==> src/rtl/can_crc_pkg.sv <==
`default_nettype none
// ============================================================================
// Module   : can_crc_pkg
// Purpose  : Shared state encoding, CAN CRC-15 defaults and reference step.
// Revision : 1.0
// ============================================================================
package can_crc_pkg;

    localparam int          CAN_CRC15_W    = 15;
    localparam logic [14:0] CAN_CRC15_POLY = 15'h4599;

    typedef logic [2:0] can_crc_state_t;

    localparam can_crc_state_t ST_IDLE   = 3'd0;
    localparam can_crc_state_t ST_ACCUM  = 3'd1;
    localparam can_crc_state_t ST_TX_OUT = 3'd2;
    localparam can_crc_state_t ST_RX_CHK = 3'd3;
    localparam can_crc_state_t ST_DONE   = 3'd4;

    // One serial step of the classic CAN CRC-15 register.
    function automatic logic [CAN_CRC15_W-1:0] crc_step(
        input logic [CAN_CRC15_W-1:0] r,
        input logic                   b
    );
        logic [CAN_CRC15_W-1:0] t;
        t = {r[CAN_CRC15_W-2:0], 1'b0};
        return (b ^ r[CAN_CRC15_W-1]) ? (t ^ CAN_CRC15_POLY) : t;
    endfunction

endpackage
`default_nettype wire

==> src/rtl/can_crc_step_comb.sv <==
`default_nettype none
// ============================================================================
// Module   : can_crc_step_comb
// Purpose  : Combinational DATA_W-bit CRC advance, MSB of data_in first.
// Revision : 1.0
// ============================================================================
module can_crc_step_comb
    import can_crc_pkg::*;
#(
    parameter int               CRC_W  = CAN_CRC15_W,
    parameter logic [CRC_W-1:0] POLY   = CRC_W'(CAN_CRC15_POLY),
    parameter int               DATA_W = 1
) (
    input  logic [CRC_W-1:0]  crc_in,
    input  logic [DATA_W-1:0] data_in,
    output logic [CRC_W-1:0]  crc_out
);

    logic [CRC_W-1:0] w_chain [DATA_W+1];

    assign w_chain[0] = crc_in;

    for (genvar i = 0; i < DATA_W; i++) begin : g_chain
        logic             w_fb;
        logic [CRC_W-1:0] w_shift;

        assign w_fb           = data_in[DATA_W-1-i] ^ w_chain[i][CRC_W-1];
        assign w_shift        = {w_chain[i][CRC_W-2:0], 1'b0};
        assign w_chain[i+1]   = w_fb ? (w_shift ^ POLY) : w_shift;
    end

    assign crc_out = w_chain[DATA_W];

endmodule
`default_nettype wire

==> src/rtl/can_crc_engine.sv <==
`default_nettype none
// ============================================================================
// Module   : can_crc_engine
// Purpose  : CAN CRC generator/checker with serial TX shift-out and RX check.
// Revision : 1.0
// ============================================================================
module can_crc_engine
    import can_crc_pkg::*;
#(
    parameter int               CRC_W  = CAN_CRC15_W,
    parameter logic [CRC_W-1:0] POLY   = CRC_W'(CAN_CRC15_POLY),
    parameter logic [CRC_W-1:0] INIT   = '0,
    parameter int               DATA_W = 1
) (
    input  logic              clock,
    input  logic              reset,
    input  logic              start,
    input  logic [DATA_W-1:0] data_in,
    input  logic              data_valid,
    input  logic              finish_tx,
    input  logic              finish_rx,
    input  logic              tx_ready,
    output logic [CRC_W-1:0]  crc,
    output logic              tx_bit,
    output logic              tx_valid,
    output logic              busy,
    output logic              done,
    output logic              crc_ok,
    output logic              crc_err
);

    localparam int               CNT_W    = $clog2(CRC_W) + 1;
    localparam logic [CNT_W-1:0] LAST_IDX = CNT_W'(CRC_W - 1);

    can_crc_state_t   r_state;
    logic [CRC_W-1:0] r_crc;
    logic [CNT_W-1:0] r_count;
    logic             r_done;
    logic             r_ok;
    logic             r_err;

    logic [CRC_W-1:0] w_accum_next;
    logic [CRC_W-1:0] w_rx_next;
    logic [CRC_W-1:0] w_tx_word;

    can_crc_step_comb #(
        .CRC_W  (CRC_W),
        .POLY   (POLY),
        .DATA_W (DATA_W)
    ) u_accum_step (
        .crc_in  (r_crc),
        .data_in (data_in),
        .crc_out (w_accum_next)
    );

    // The received CRC field arrives one bit per cycle whatever DATA_W is.
    can_crc_step_comb #(
        .CRC_W  (CRC_W),
        .POLY   (POLY),
        .DATA_W (1)
    ) u_rx_step (
        .crc_in  (r_crc),
        .data_in (data_in[0]),
        .crc_out (w_rx_next)
    );

    always_ff @(posedge clock) begin
        if (reset) begin
            r_state <= ST_IDLE;
            r_crc   <= INIT;
            r_count <= '0;
            r_done  <= 1'b0;
            r_ok    <= 1'b0;
            r_err   <= 1'b0;
        end else begin
            r_done <= 1'b0;
            if (start) begin
                r_state <= ST_ACCUM;
                r_crc   <= INIT;
                r_count <= '0;
                r_ok    <= 1'b0;
                r_err   <= 1'b0;
            end else begin
                case (r_state)
                    ST_ACCUM: begin
                        if (data_valid) begin
                            r_crc <= w_accum_next;
                        end
                        if (finish_tx) begin
                            r_state <= ST_TX_OUT;
                            r_count <= '0;
                        end else if (finish_rx) begin
                            r_state <= ST_RX_CHK;
                            r_count <= '0;
                        end
                    end
                    ST_TX_OUT: begin
                        if (tx_ready) begin
                            r_count <= r_count + 1'b1;
                            if (r_count == LAST_IDX) begin
                                r_state <= ST_DONE;
                                r_done  <= 1'b1;
                            end
                        end
                    end
                    ST_RX_CHK: begin
                        if (data_valid) begin
                            r_crc   <= w_rx_next;
                            r_count <= r_count + 1'b1;
                            if (r_count == LAST_IDX) begin
                                r_state <= ST_DONE;
                                r_done  <= 1'b1;
                                r_ok    <= (w_rx_next == '0);
                                r_err   <= (w_rx_next != '0);
                            end
                        end
                    end
                    default: begin
                    end
                endcase
            end
        end
    end

    // Left-shift by the bit index so the bit to send always sits at the MSB.
    assign w_tx_word = r_crc << r_count;

    assign crc      = r_crc;
    assign tx_valid = (r_state == ST_TX_OUT);
    assign tx_bit   = tx_valid & w_tx_word[CRC_W-1];
    assign busy     = (r_state == ST_ACCUM) || (r_state == ST_TX_OUT) ||
                      (r_state == ST_RX_CHK);
    assign done     = r_done;
    assign crc_ok   = r_ok;
    assign crc_err  = r_err;

endmodule
`default_nettype wire

==> config.mk <==
export PLATFORM = ihp-sg13g2
export DESIGN_NAME = can_crc_engine
export DESIGN_NICKNAME = d
export VERILOG_FILES = /design/src/rtl/can_crc_pkg.sv /design/src/rtl/can_crc_step_comb.sv /design/src/rtl/can_crc_engine.sv
export SDC_FILE = /design/constraint.sdc
export NUM_CORES = 1
export LEC_CHECK = 0
export ABC_CLOCK_PERIOD_IN_PS = 1500
export BUFFER_PORTS_ARGS = -buffer_cell sg13g2_buf_2
export CORE_UTILIZATION = 35
export CTS_BUF_LIST = sg13g2_buf_8
export CTS_CLUSTER_DIAMETER = 100
export DETAILED_ROUTE_END_ITERATION = 6
export HOLD_SLACK_MARGIN = 0.1
export PLACE_DENSITY_LB_ADDON = 0.05
export SETUP_SLACK_MARGIN = 0.2
export SYNTH_ARGS = -nofsm -noshare
export SYNTH_HDL_FRONTEND = slang
export SYNTH_SLANG_ARGS = --single-unit
==> constraint.sdc <==
create_clock -name clock -period 1.5 [get_ports clock]
set_input_delay 0.3 -clock clock [delete_from_list [all_inputs] [get_ports clock]]
set_output_delay 0.3 -clock clock [all_outputs]
set_load 0.01 [all_outputs]
After elaboration in Yosys (flattened, before gate mapping)
Index checks and enable logic that the tools add are counted.
{ "totals": {"regBits": 26, "inputBits": 8, "out_inout_bits": 21, "elab_cells": 51} }
{ "classes": {"addsub": 1, "eq_ne": 10, "shift": 1, "mux": 17, "bitwise": 3, "reduce_logical": 12} }
{ "op_table": {"columns": ["cell", "n"], "rows": [
  ["$mux 5", 4],
  ["$logic_not 15->1", 1],
  ["$mux 15", 1],
  ["$mux 3", 5],
  ["$pmux 5 s3", 1],
  ["$reduce_bool 15->1", 1],
  ["$shl 15x5->15", 1],
  ["$ne 3x3->1 const B", 3],
  ["$pmux 3 s3", 1],
  ["$reduce_and 4->1", 2],
  ["$not 7->7", 1],
  ["$eq 3x2->1 const B", 2],
  ["$add 5x1->5 const B", 1],
  ["$eq 5x4->1 const B", 1],
  ["$mux 1", 4],
  ["$ne 2x2->1 const B", 2],
  ["$ne 4x4->1 const B", 1],
  ["$reduce_bool 4->1", 1],
  ["$reduce_or 2->1", 2],
  ["$eq 3x1->1 const B", 1],
  ["$reduce_and 3->1", 1],
  ["$reduce_bool 3->1", 1],
  ["$logic_or 1x1->1", 2],
  ["$pmux 1 s2", 1],
  ["other kinds (3)", 3]
]} }

Longest topological paths before layout
Gate-level depths: netlist of run 1.
{ "depth": {"ltp_word": 5, "ltp_mapped": 6} }

By module
Synthesis of run 1 repeated with hierarchy kept, for this count alone.
{ "unflattened": {"hier_cells": 225, "area_unflattened_um2": 3547.0} }
{ "by_module_without_submodules": {"columns": ["mod", "n_inst", "cells_each", "area_per_inst_um2"], "rows": [
  ["can_crc_engine", 1, 191, 3202.3],
  ["can_crc_step_comb", 2, 17, 172.4]
]} }

Worst setup path before layout of run 1
OpenSTA, ideal clock, no wires.
{ "synth_timing": {"path_kind": "register -> output", "start": "register r_state[2]", "end": "output port tx_bit", "arrival_ns": 0.808, "required_ns": 1.200, "setup_slack_ns": 0.392, "path_stages_with_launch": 6, "path_buffers": 0, "path_cell_list": "dfrbpq_1 nand2b_1 or4_1 nor3_1 a22oi_1 nand2_1"} }
{ "synth_between": {"elab_chain_cells": 2} }
{ "synth_rtl": {"columns": ["element", "line_no", "rtl"], "rows": [
  ["from (decl)", "can_crc_engine.sv:35", "can_crc_state_t r_state;"],
  ["from (signal assigned)", "can_crc_engine.sv:69", "r_state <= ST_IDLE;"],
  ["from (signal assigned)", "can_crc_engine.sv:78", "r_state <= ST_ACCUM;"],
  ["from (signal assigned)", "can_crc_engine.sv:90", "r_state <= ST_TX_OUT;"],
  ["$eq 3x2->1", "can_crc_engine.sv:129", "assign tx_valid = (r_state == ST_TX_OUT);"],
  ["$and 1x1->1", "can_crc_engine.sv:130", "assign tx_bit = tx_valid & w_tx_word[CRC_W-1];"],
  ["to (decl)", "can_crc_engine.sv:24", "output logic tx_bit,"]
]} }
No other way between the ends.

Final worst setup path of run 1
{ "layout_timing": {"start": "register r_count[1]", "end": "output port tx_bit"} }
{ "layout_between": {"elab_chain_cells": 2} }
{ "layout_rtl": {"columns": ["element", "line_no", "rtl"], "rows": [
  ["from (decl)", "can_crc_engine.sv:37", "logic [CNT_W-1:0] r_count;"],
  ["from (signal assigned)", "can_crc_engine.sv:99", "r_count <= r_count + 1'b1;"],
  ["from (signal assigned)", "can_crc_engine.sv:109", "r_count <= r_count + 1'b1;"],
  ["$shl 15x5->15", "can_crc_engine.sv:126", "assign w_tx_word = r_crc << r_count;"],
  ["$and 1x1->1", "can_crc_engine.sv:130", null]
]} }
No other way between the ends.

==> results of run 1 <==
[kinds of logic (layout without fill, tap and decap cells)]
| kind of cell | count (synthesis) | after routing | share of synthesized area |
|---|---|---|---|
| and+or+nand+nor | 76 | 76 | 0.245 |
| AOI/OAI and AO/OA | 31 | 31 | 0.107 |
| DFF | 26 | 26 | 0.472 |
| buffers and inverters | 23 | 58 | 0.0639 |
| xor gates and xnor gates | 10 | 10 | 0.0538 |
| muxes | 6 | 6 | 0.0551 |
| other | 1 | 26 | 0.00269 |
[layout make-up]
cell class	count	area, sq um
fillers	456	3980
repair buffers	43	383
multi-input cells	123	1260
inverters	8	45.4
clock inverters	2	10.9
flip-flops and latches	26	1280
clock buffers	5	118
tie cells	26	189
[power by group]
part	switching [W]	internal [W]
sequential	0.00000921	0.000950
clock	0.000172	0.000250
combinational	0.0000515	0.0000388
total	0.000233	0.00124
[worst paths after layout]
check	start	to	slack (ns)
min	reset	r_state[0]	0.28
max reg2reg	r_state[0]	r_count[4]	0.36
min reg2reg	crc_ok	crc_ok	0.29
max	r_count[1]	tx_bit	0.17
[metal layers]
| metal | up-vias | track usage |
|---|---|---|
| Metal2 | 548 | 0.123 |
| Metal1 | 700 | - |
| Metal5 | - | 0 |
| Metal3 | 10 | 0.0762 |
| Metal4 | 0 | 0 |
[cell usage in the layout (no fill, tap or decap), types with 4 or more instances in the layout]
master | synthesis | layout
xnor2_1 | 10 | 10
mux2_1 | 4 | 4
o21ai_1 | 6 | 6
a21oi_1 | 23 | 23
buf_1 | 13 | 12
nor3_1 | 5 | 4
nor2_1 | 13 | 13
buf_8 | 1 | 6
nand2_1 | 31 | 31
or3_1 | 4 | 4
tiehi | 1 | 26
buf_2 | 1 | 30
dfrbpq_2 | 0 | 4
dfrbpq_1 | 26 | 22
inv_1 | 7 | 9
nor4_1 | 5 | 4
[worst reg2reg max path, stage delays in order (launching register included)]
cell and delay [ns]:
dfrbpq_1 0.28, inv_2 0.08, nor4_2 0.23, o21ai_1 0.10
buf_2 0.12, or3_1 0.15, a21oi_1 0.07
[stage by stage]
step	hold WS, ns	util
detailed placement	0.289	0.422
CTS	0.270	0.445
global route	0.267	0.453
finish	0.278	0.453
global placement	0.285	0.422
floorplan	0.295	-
[flip-flops by register name, indices dropped and copies added (netlist names)]
register and flops:
crc 15, crc_err 1, crc_ok 1, done 1, r_count 5, r_state 3
[what timing repair did]
item                       CTS  global route
pin swaps                    1             3
hold buffers                 0             0
setup endpoints to repair    1             7
setup buffers                2             5
gates resized for setup      6             1
==> results.yml, run 1 <==
global_route:
  grt_max_degree: 9
  grt_pass1_wl_mm: 8.11
  grt-ovfl-total: 0
  grt_use_total: 0.0483
  first_global_vias: 1314
  antenna_found_initial: 0
cts:
  root_buffer: "buf_8"
  htreeDepth: 2
  cts.sinks: 26
  cts_tree: "done"
  clockBufferDepth: 2
  clk_latency_ns: 0.15
  path_clk_slew_ns: 0.03
  numCtsBuffers: 5
logic_synthesis:
  synth_common_cells: "nand2_1, dfrbpq_1, a21oi_1, buf_1, nor2_1"
  synth_area_leader_cell: "dfrbpq_1"
  avgSynthCellArea_sq_um: 15.6
  synth_most_common_cell: "nand2_1"
  synth_seq_cells: 26
  ys_seq_area_frac: 0.472
  synthCells: 173
  synth_area_leaders: "dfrbpq_1, nand2_1, a21oi_1"
  ys.flop_type: "dfrbpq_1"
  synth_top_area_frac: 0.472
  yosys_warnings: 1
  syn_area_sq_mm: 0.00270
  yosys.cell_types.count: 29
drt:
  vias: 1258
  dr_wl_metal4_microns: 54
  drc: 0
  wl_metal2_mm: 2.81
  dr_wl_metal3_mm: 2.17
  drtPass1Iterations: 4
  drt_iter0_drc: 49
  routed_wl_mm: 5.03
  viasPerCell: 5.40
  final_antenna_net_count: 0
  routedWlPerCell_microns: 21.6
  top_signal_layer_used: "Metal4"
min_path:
  min_path_cells: 2
  hp-class: "in2reg"
layout:
  drive_above_1_share: 0.197
  area_growth_pct: 21.9
  nNetsFinal: 241
  design_area_sq_mm: 0.00329
  num_antenna_cells: 0
  stdcell_count: 233
worst_setup_path:
  critical_path.max_fanout: 3
  critical_path.n_buffers_inverters: 1
  cp-start-kind: "register"
  cp.depth: 6
  crit_family: "compound AO/OA/AOI/OAI gates"
  reg2reg_depth: 6
  max_stage_delay_ns: 0.20
  cp_slowest_cell: "dfrbpq_2"
  cp_cell_sequence: "mux2_1, a221oi_1, nor4_2, o21ai_1, nand2_1, buf_2"
  end_kind: "output port"
  worstPathRequired_ns: 1.20
  arrival_ns: 1.03
  setup.worst_path.class: "reg2out"
power:
  leakage_nw: 259
  p_per_area_mw_per_mm2: 447
  peakVddDrop_mv: 3.66
  p_total_w: 0.00147
placement:
  gp_congestion: 0.481
  hpwl_mm: 3.96
  dp.cells: 219
  port_buffers: 28
  post_dp_cell_area_sq_mm: 0.00306
  pre_cts_slack_ns: 0.171
sta:
  skew_ns: 0.00299
  tightest_slew_ns: 0.282
  hold_violations: 0
  finalSetupViolations: 0
  setup_ws_ns: 0.174
  tns_ns: 0
  slew_headroom: 0.888
  rsz0062_at_grt: "true"
  min_period_ns: 1.33
  final.period_utilization: 0.884
  drv_fanout: 0
  slew_violations: 0
  fmax_ghz: 0.754
floorplan:
  start_util: 0.371
  ioPinCount: 29
  dieArea_sq_mm: 0.0151
  die_h_microns: 123
  core_sq_mm: 0.00726
  num_rows: 22
  die_w_microns: 123
  nWellTaps: 0
outcome:
  status: "finished, final reports clean"
job:
  max-cap-violations: 0
Note: power is estimated with default switching activity, not from simulation.
==> run 2: changes to the inputs <==
ABC_AREA = 1   (was unset)
CAP_MARGIN = 30   (was unset)
PLACE_DENSITY = 0.55   (was unset)
PLACE_DENSITY_LB_ADDON = unset   (was 0.05)
==> run 2 against run 1 <==
  * Clock power down 2%
  * Worst setup slack better by 0.068 ns
  * Wire length down 1.9%
  * Cell count up 13%
  * Area after synthesis up 1.5%
  * Flip-flop and latch count unchanged
  * Register-to-register slack about the same
  * Count of clock-buffer cells in the layout unchanged
  * First-iteration DRC count up 80%
  * Non-clock buffer count up 5
  * Sequential power up 2%
  * Highest routed layer unchanged
==> results.yml, run 2 <==
outcome:
  status: "finished, final reports clean"
global_route:
  antenna_found_initial: 0
  grt_pass1_wl_mm: 8.07
  grt_max_degree: 9
  first_global_vias: 1360
  grt-ovfl-total: 0
  grt_use_total: 0.0467
logic_synthesis:
  synth_area_leaders: "dfrbpq_1, a21oi_1, o21ai_1"
  synthCells: 197
  syn_area_sq_mm: 0.00274
  yosys_warnings: 1
  synth_most_common_cell: "a21oi_1"
  synth_common_cells: "a21oi_1, dfrbpq_1, inv_1, o21ai_1, nand2_1"
  ys.flop_type: "dfrbpq_1"
  ys_seq_area_frac: 0.465
  synth_area_leader_cell: "dfrbpq_1"
  synth_seq_cells: 26
  synth_top_area_frac: 0.465
  avgSynthCellArea_sq_um: 13.9
  yosys.cell_types.count: 25
sta:
  finalSetupViolations: 0
  drv_fanout: 0
  fmax_ghz: 0.795
  slew_violations: 0
  hold_violations: 0
  final.period_utilization: 0.839
  tns_ns: 0
  rsz0062_at_grt: "true"
  tightest_slew_ns: 0.240
  skew_ns: 0.00213
  hold_slack_ns: 0.281
  slew_headroom: 0.904
  min_period_ns: 1.26
cts:
  clockBufferDepth: 2
  root_buffer: "buf_8"
  cts_tree: "done"
  numCtsBuffers: 5
  cts.sinks: 26
  htreeDepth: 2
  path_clk_slew_ns: 0.03
  hold_buffers: 0
  clk_latency_ns: 0.14
layout:
  fin_util: 0.441
  multi_input_area_sq_mm: 0.00119
  area_growth_pct: 23.1
  nNetsFinal: 272
  design_area_sq_mm: 0.00337
  largest_reg_flops: 15
  num_antenna_cells: 0
  drive_above_1_share: 0.193
  final-seq-area_sq_mm: 0.00128
  fill_cells: 518
  final_cell_mix: "a21oi_1, buf_2, inv_1, tiehi, o21ai_1"
floorplan:
  core_sq_mm: 0.00764
  die_w_microns: 123
  start_util: 0.359
  num_rows: 23
  die_h_microns: 123
  nWellTaps: 0
  ioPinCount: 29
  dieArea_sq_mm: 0.0152
worst_setup_path:
  cp_cell_sequence: "inv_1, nor2_2, inv_1, o21ai_1, o21ai_1, nand2b_1, a21oi_1, buf_2"
  cp-start-kind: "register"
  worstPathRequired_ns: 1.20
  arrival_ns: 0.96
  crit_family: "compound AO/OA/AOI/OAI gates"
  setup.worst_path.class: "reg2out"
  cp_slowest_cell: "dfrbpq_2"
  max_stage_delay_ns: 0.20
  end_kind: "output port"
  critical_path.n_buffers_inverters: 3
  critical_path.max_fanout: 4
placement:
  post_dp_cell_area_sq_mm: 0.00313
  hpwl_mm: 3.93
  port_buffers: 28
  gp_congestion: 0.464
power:
  peakVddDrop_mv: 5.98
  leakage_nw: 272
  p_per_area_mw_per_mm2: 452
drt:
  routedWlPerCell_microns: 18.7
  vias: 1338
  routed_wl_mm: 4.93
  final_antenna_net_count: 0
  viasPerCell: 5.07
  drt_iter0_drc: 88
  drtPass1Iterations: 4
  drc: 0
job:
  max-cap-violations: 0
min_path:
  hp-class: "in2reg"
run 2: final timing paths:
check        startpoint    endpoint  slack [ns]  depth (start not counted)
max          r_count[1]      tx_bit        0.24                          8
min               reset  r_state[0]        0.28                          2
max reg2reg  r_count[1]     crc_err        0.35                          7
min reg2reg  r_count[1]  r_count[1]        0.31                          2
run 2: cell families after synthesis:
kind of cell | share of synthesized area
other | 0.00265
XOR/XNOR | 0.0424
AO/OA/AOI/OAI | 0.188
flip-flops | 0.465
buffers and inverters | 0.0981
AND/OR/NAND/NOR | 0.203
run 2: worst register-to-register path, stage delays in order, from the launching register on:
cell and delay [ns]:
dfrbpq_2 0.20, inv_1 0.05, nor2_2 0.09, buf_1 0.10, nand4_1 0.22, nor3_2 0.19
nand2b_1 0.13, a21oi_2 0.05
run 2: what timing repair did:
action / in CTS / in global routing
setup buffers: 2 / 10
pin swaps: 1 / 2
endpoints found under the setup margin: 1 / 3
resized for setup: 3 / 2
run 2: metal layers:
metal / global-route usage / wire length, microns
Metal2: 0.114 / 2660
Metal3: 0.0771 / 2200
Metal4: 0 / 66
Metal5: 0 / 0
run 2: power breakdown:
group          switching [W]  internal (W)
logic              0.0000807     0.0000521
clock network       0.000165      0.000250
registers          0.0000136      0.000961
run 2: layout make-up:
class                   instances  area share
clock buffers                   5      0.0350
clock inverters                 2     0.00323
inverters                      29      0.0506
multi-input cells             128       0.353
flip-flops and latches         26       0.379
tie cells                      26      0.0560
repair buffers                 48       0.124
run 2: metrics by stage:
| step | total power [W] | setup slack (ns) | cells |
|---|---|---|---|
| floorplan | 0.00107 | 0.468 | 222 |
| global placement | 0.00111 | 0.273 | 245 |
| detailed placement | 0.00111 | 0.203 | 245 |
| CTS | 0.00153 | 0.216 | 254 |
| global route | 0.00158 | 0.143 | 264 |
| finish | 0.00152 | 0.241 | 264 |
==> run 3: changes to the inputs <==
ABC_CLOCK_PERIOD_IN_PS = 1200   (was 1500)
clock period = 1.2 ns   (was 1.5 ns; I/O delays follow)
==> run 3 against run 2 <==
  * Via count is 5.7% higher
  * Critical path type unchanged
  * Wire length increased by 5.7%
  * Highest routed layer unchanged
  * Count of clock-buffer cells in the layout unchanged
  * Largest power group unchanged
  * Register-to-register slack lost 0.28 ns
  * Power grew 29%
  * Critical endpoint unchanged
  * Sequential power rose by 25%
  * Clock power rose by 29%
  * Utilization increased by 3.8 points
  * Worst setup slack worse by 0.24 ns
==> results.yml, run 3 (synthesized netlist as in run 2, its figures left out) <==
placement:
  hpwl_mm: 4.00
  port_buffers: 28
  dp.cells: 251
  pre_cts_slack_ns: 0.0239
  gp_congestion: 0.463
power:
  power_switching_w: 0.000358
  comb_power_share: 0.107
  leakage_nw: 265
  clkPwrFrac: 0.273
  p_seq_frac: 0.620
  netSwitchingFraction: 0.182
  p_total_w: 0.00197
  p_int_w: 0.00161
  peakVddDrop_mv: 2.74
  p_per_area_mw_per_mm2: 538
cts:
  cts_tree: "done"
  path_clk_slew_ns: 0.03
  numCtsBuffers: 5
  clk_latency_ns: 0.15
  cts.sinks: 26
  htreeDepth: 2
  clockBufferDepth: 2
  root_buffer: "buf_8"
sta:
  fmax_ghz: 0.834
  min_period_ns: 1.20
  skew_ns: 0.00335
  hold_violations: 0
  slew_headroom: 0.937
  slew_violations: 0
  finalSetupViolations: 0
  rsz0062_at_grt: "true"
  tightest_slew_ns: 0.159
  drv_fanout: 0
  final.period_utilization: 1.00
  tns_ns: 0
  setup_ws_ns: 0.000473
drt:
  drt_iter0_drc: 77
  drc: 0
  dr_wl_metal3_mm: 2.32
  routedWlPerCell_microns: 18.9
  routed_wl_mm: 5.21
  wl_metal2_mm: 2.81
  dr_wl_metal4_microns: 84
  drtPass1Iterations: 4
  viasPerCell: 5.12
  final_antenna_net_count: 0
  vias: 1414
floorplan:
  die_w_microns: 123
  die_h_microns: 123
  ioPinCount: 29
  num_rows: 23
  dieArea_sq_mm: 0.0152
  nWellTaps: 0
  core_sq_mm: 0.00764
  start_util: 0.359
layout:
  nNetsFinal: 284
  largest_reg_flops: 15
  multi_input_area_sq_mm: 0.00128
  final_cell_mix: "buf_2, tiehi, o21ai_1, a21oi_1, inv_1"
  mostFrequentLayoutCell: "buf_2"
  fill_cells: 478
  num_antenna_cells: 0
  drive_above_1_share: 0.330
  final-seq-area_sq_mm: 0.00128
  stdcell_count: 276
  area_growth_pct: 33.8
worst_setup_path:
  critical_path.max_fanout: 5
  worstPathRequired_ns: 0.96
  setup.worst_path.class: "reg2out"
  max_stage_delay_ns: 0.20
  cp_cell_sequence: "inv_2, nor2_2, inv_1, o21ai_1, o21ai_1, nand2b_1, a21oi_2, buf_2"
  end_kind: "output port"
  r2r-end: "crc_ok"
  crit_top_cell: "o21ai_1"
  critical_path.n_buffers_inverters: 3
  cp.depth: 8
  arrival_ns: 0.96
  r2r_start: "r_count[1]"
  reg2reg_depth: 9
  crit_family: "compound AO/OA/AOI/OAI gates"
  crit_path_start: "r_count[1]"
  reg2reg_slack_ns: 0.07
  cp-start-kind: "register"
  cp_slowest_cell: "dfrbpq_2"
global_route:
  grt_pass1_wl_mm: 8.31
  first_global_vias: 1425
  grt_max_degree: 9
  antenna_found_initial: 0
  grt_use_total: 0.0485
  grt-ovfl-total: 0
min_path:
  worst_hold_path.endpoint: "r_state[0]"
  hp-class: "in2reg"
  hold_start: "reset"
  min_path_cells: 2
job:
  max-cap-violations: 0
outcome:
  status: "finished, final reports clean"
-- run 3: cell count changes in the layout (fill, tap and decap cells not counted), sizes merged --
cell	delta
buf	+12
-- run 3: through the flow --
stage                     hold WS, ns  utilization  area, sq um
after global routing            0.212        0.480         3660
after floorplan                 0.282            -         2920
after CTS                       0.214        0.451         3450
final                           0.216        0.480         3660
after global placement          0.300        0.416         3180
after detailed placement        0.307        0.416         3180
-- run 3: routing by layer --
metal | vias to the layer above | GRT usage | part of all wire
Metal3 | 22 | 0.0778 | 0.44
Metal2 | 600 | 0.122 | 0.54
Metal1 | 792 | - | -
Metal5 | - | 0 | 0
Metal4 | 0 | 0 | 0.016
-- run 3: layout make-up --
type | count | area share
inverter | 29 | 0.0525
timing repair buffer | 60 | 0.162
multi-input combinational | 128 | 0.348
clock buffer | 5 | 0.0322
clock inverter | 2 | 0.00297
tie | 26 | 0.0515
sequential | 26 | 0.351
-- run 3: worst max-delay path by stage --
stage / to / slack (ns)
detailed placement: crc_err / 0.02
CTS: tx_bit / 0.001
global placement: crc_err / 0.07
global route: tx_bit / -0.09
finish: tx_bit / 0.0005
floorplan: crc_err / 0.21
-- run 3: power groups by stage --
stage               Combinational (W)  Clock [W]  Sequential (W)
finish                       0.000212   0.000538         0.00122
global route                 0.000236   0.000577         0.00122
CTS                          0.000177   0.000552         0.00122
detailed placement           0.000163          0         0.00123
global placement             0.000164          0         0.00123
floorplan                    0.000110          0         0.00122
-- run 3: repair_timing --
action                     in CTS  in global routing
setup buffers                  10                  8
gates resized for setup        13                 31
hold buffers                    0                  0
setup endpoints to repair      19                 24
pin swaps                      12                 13
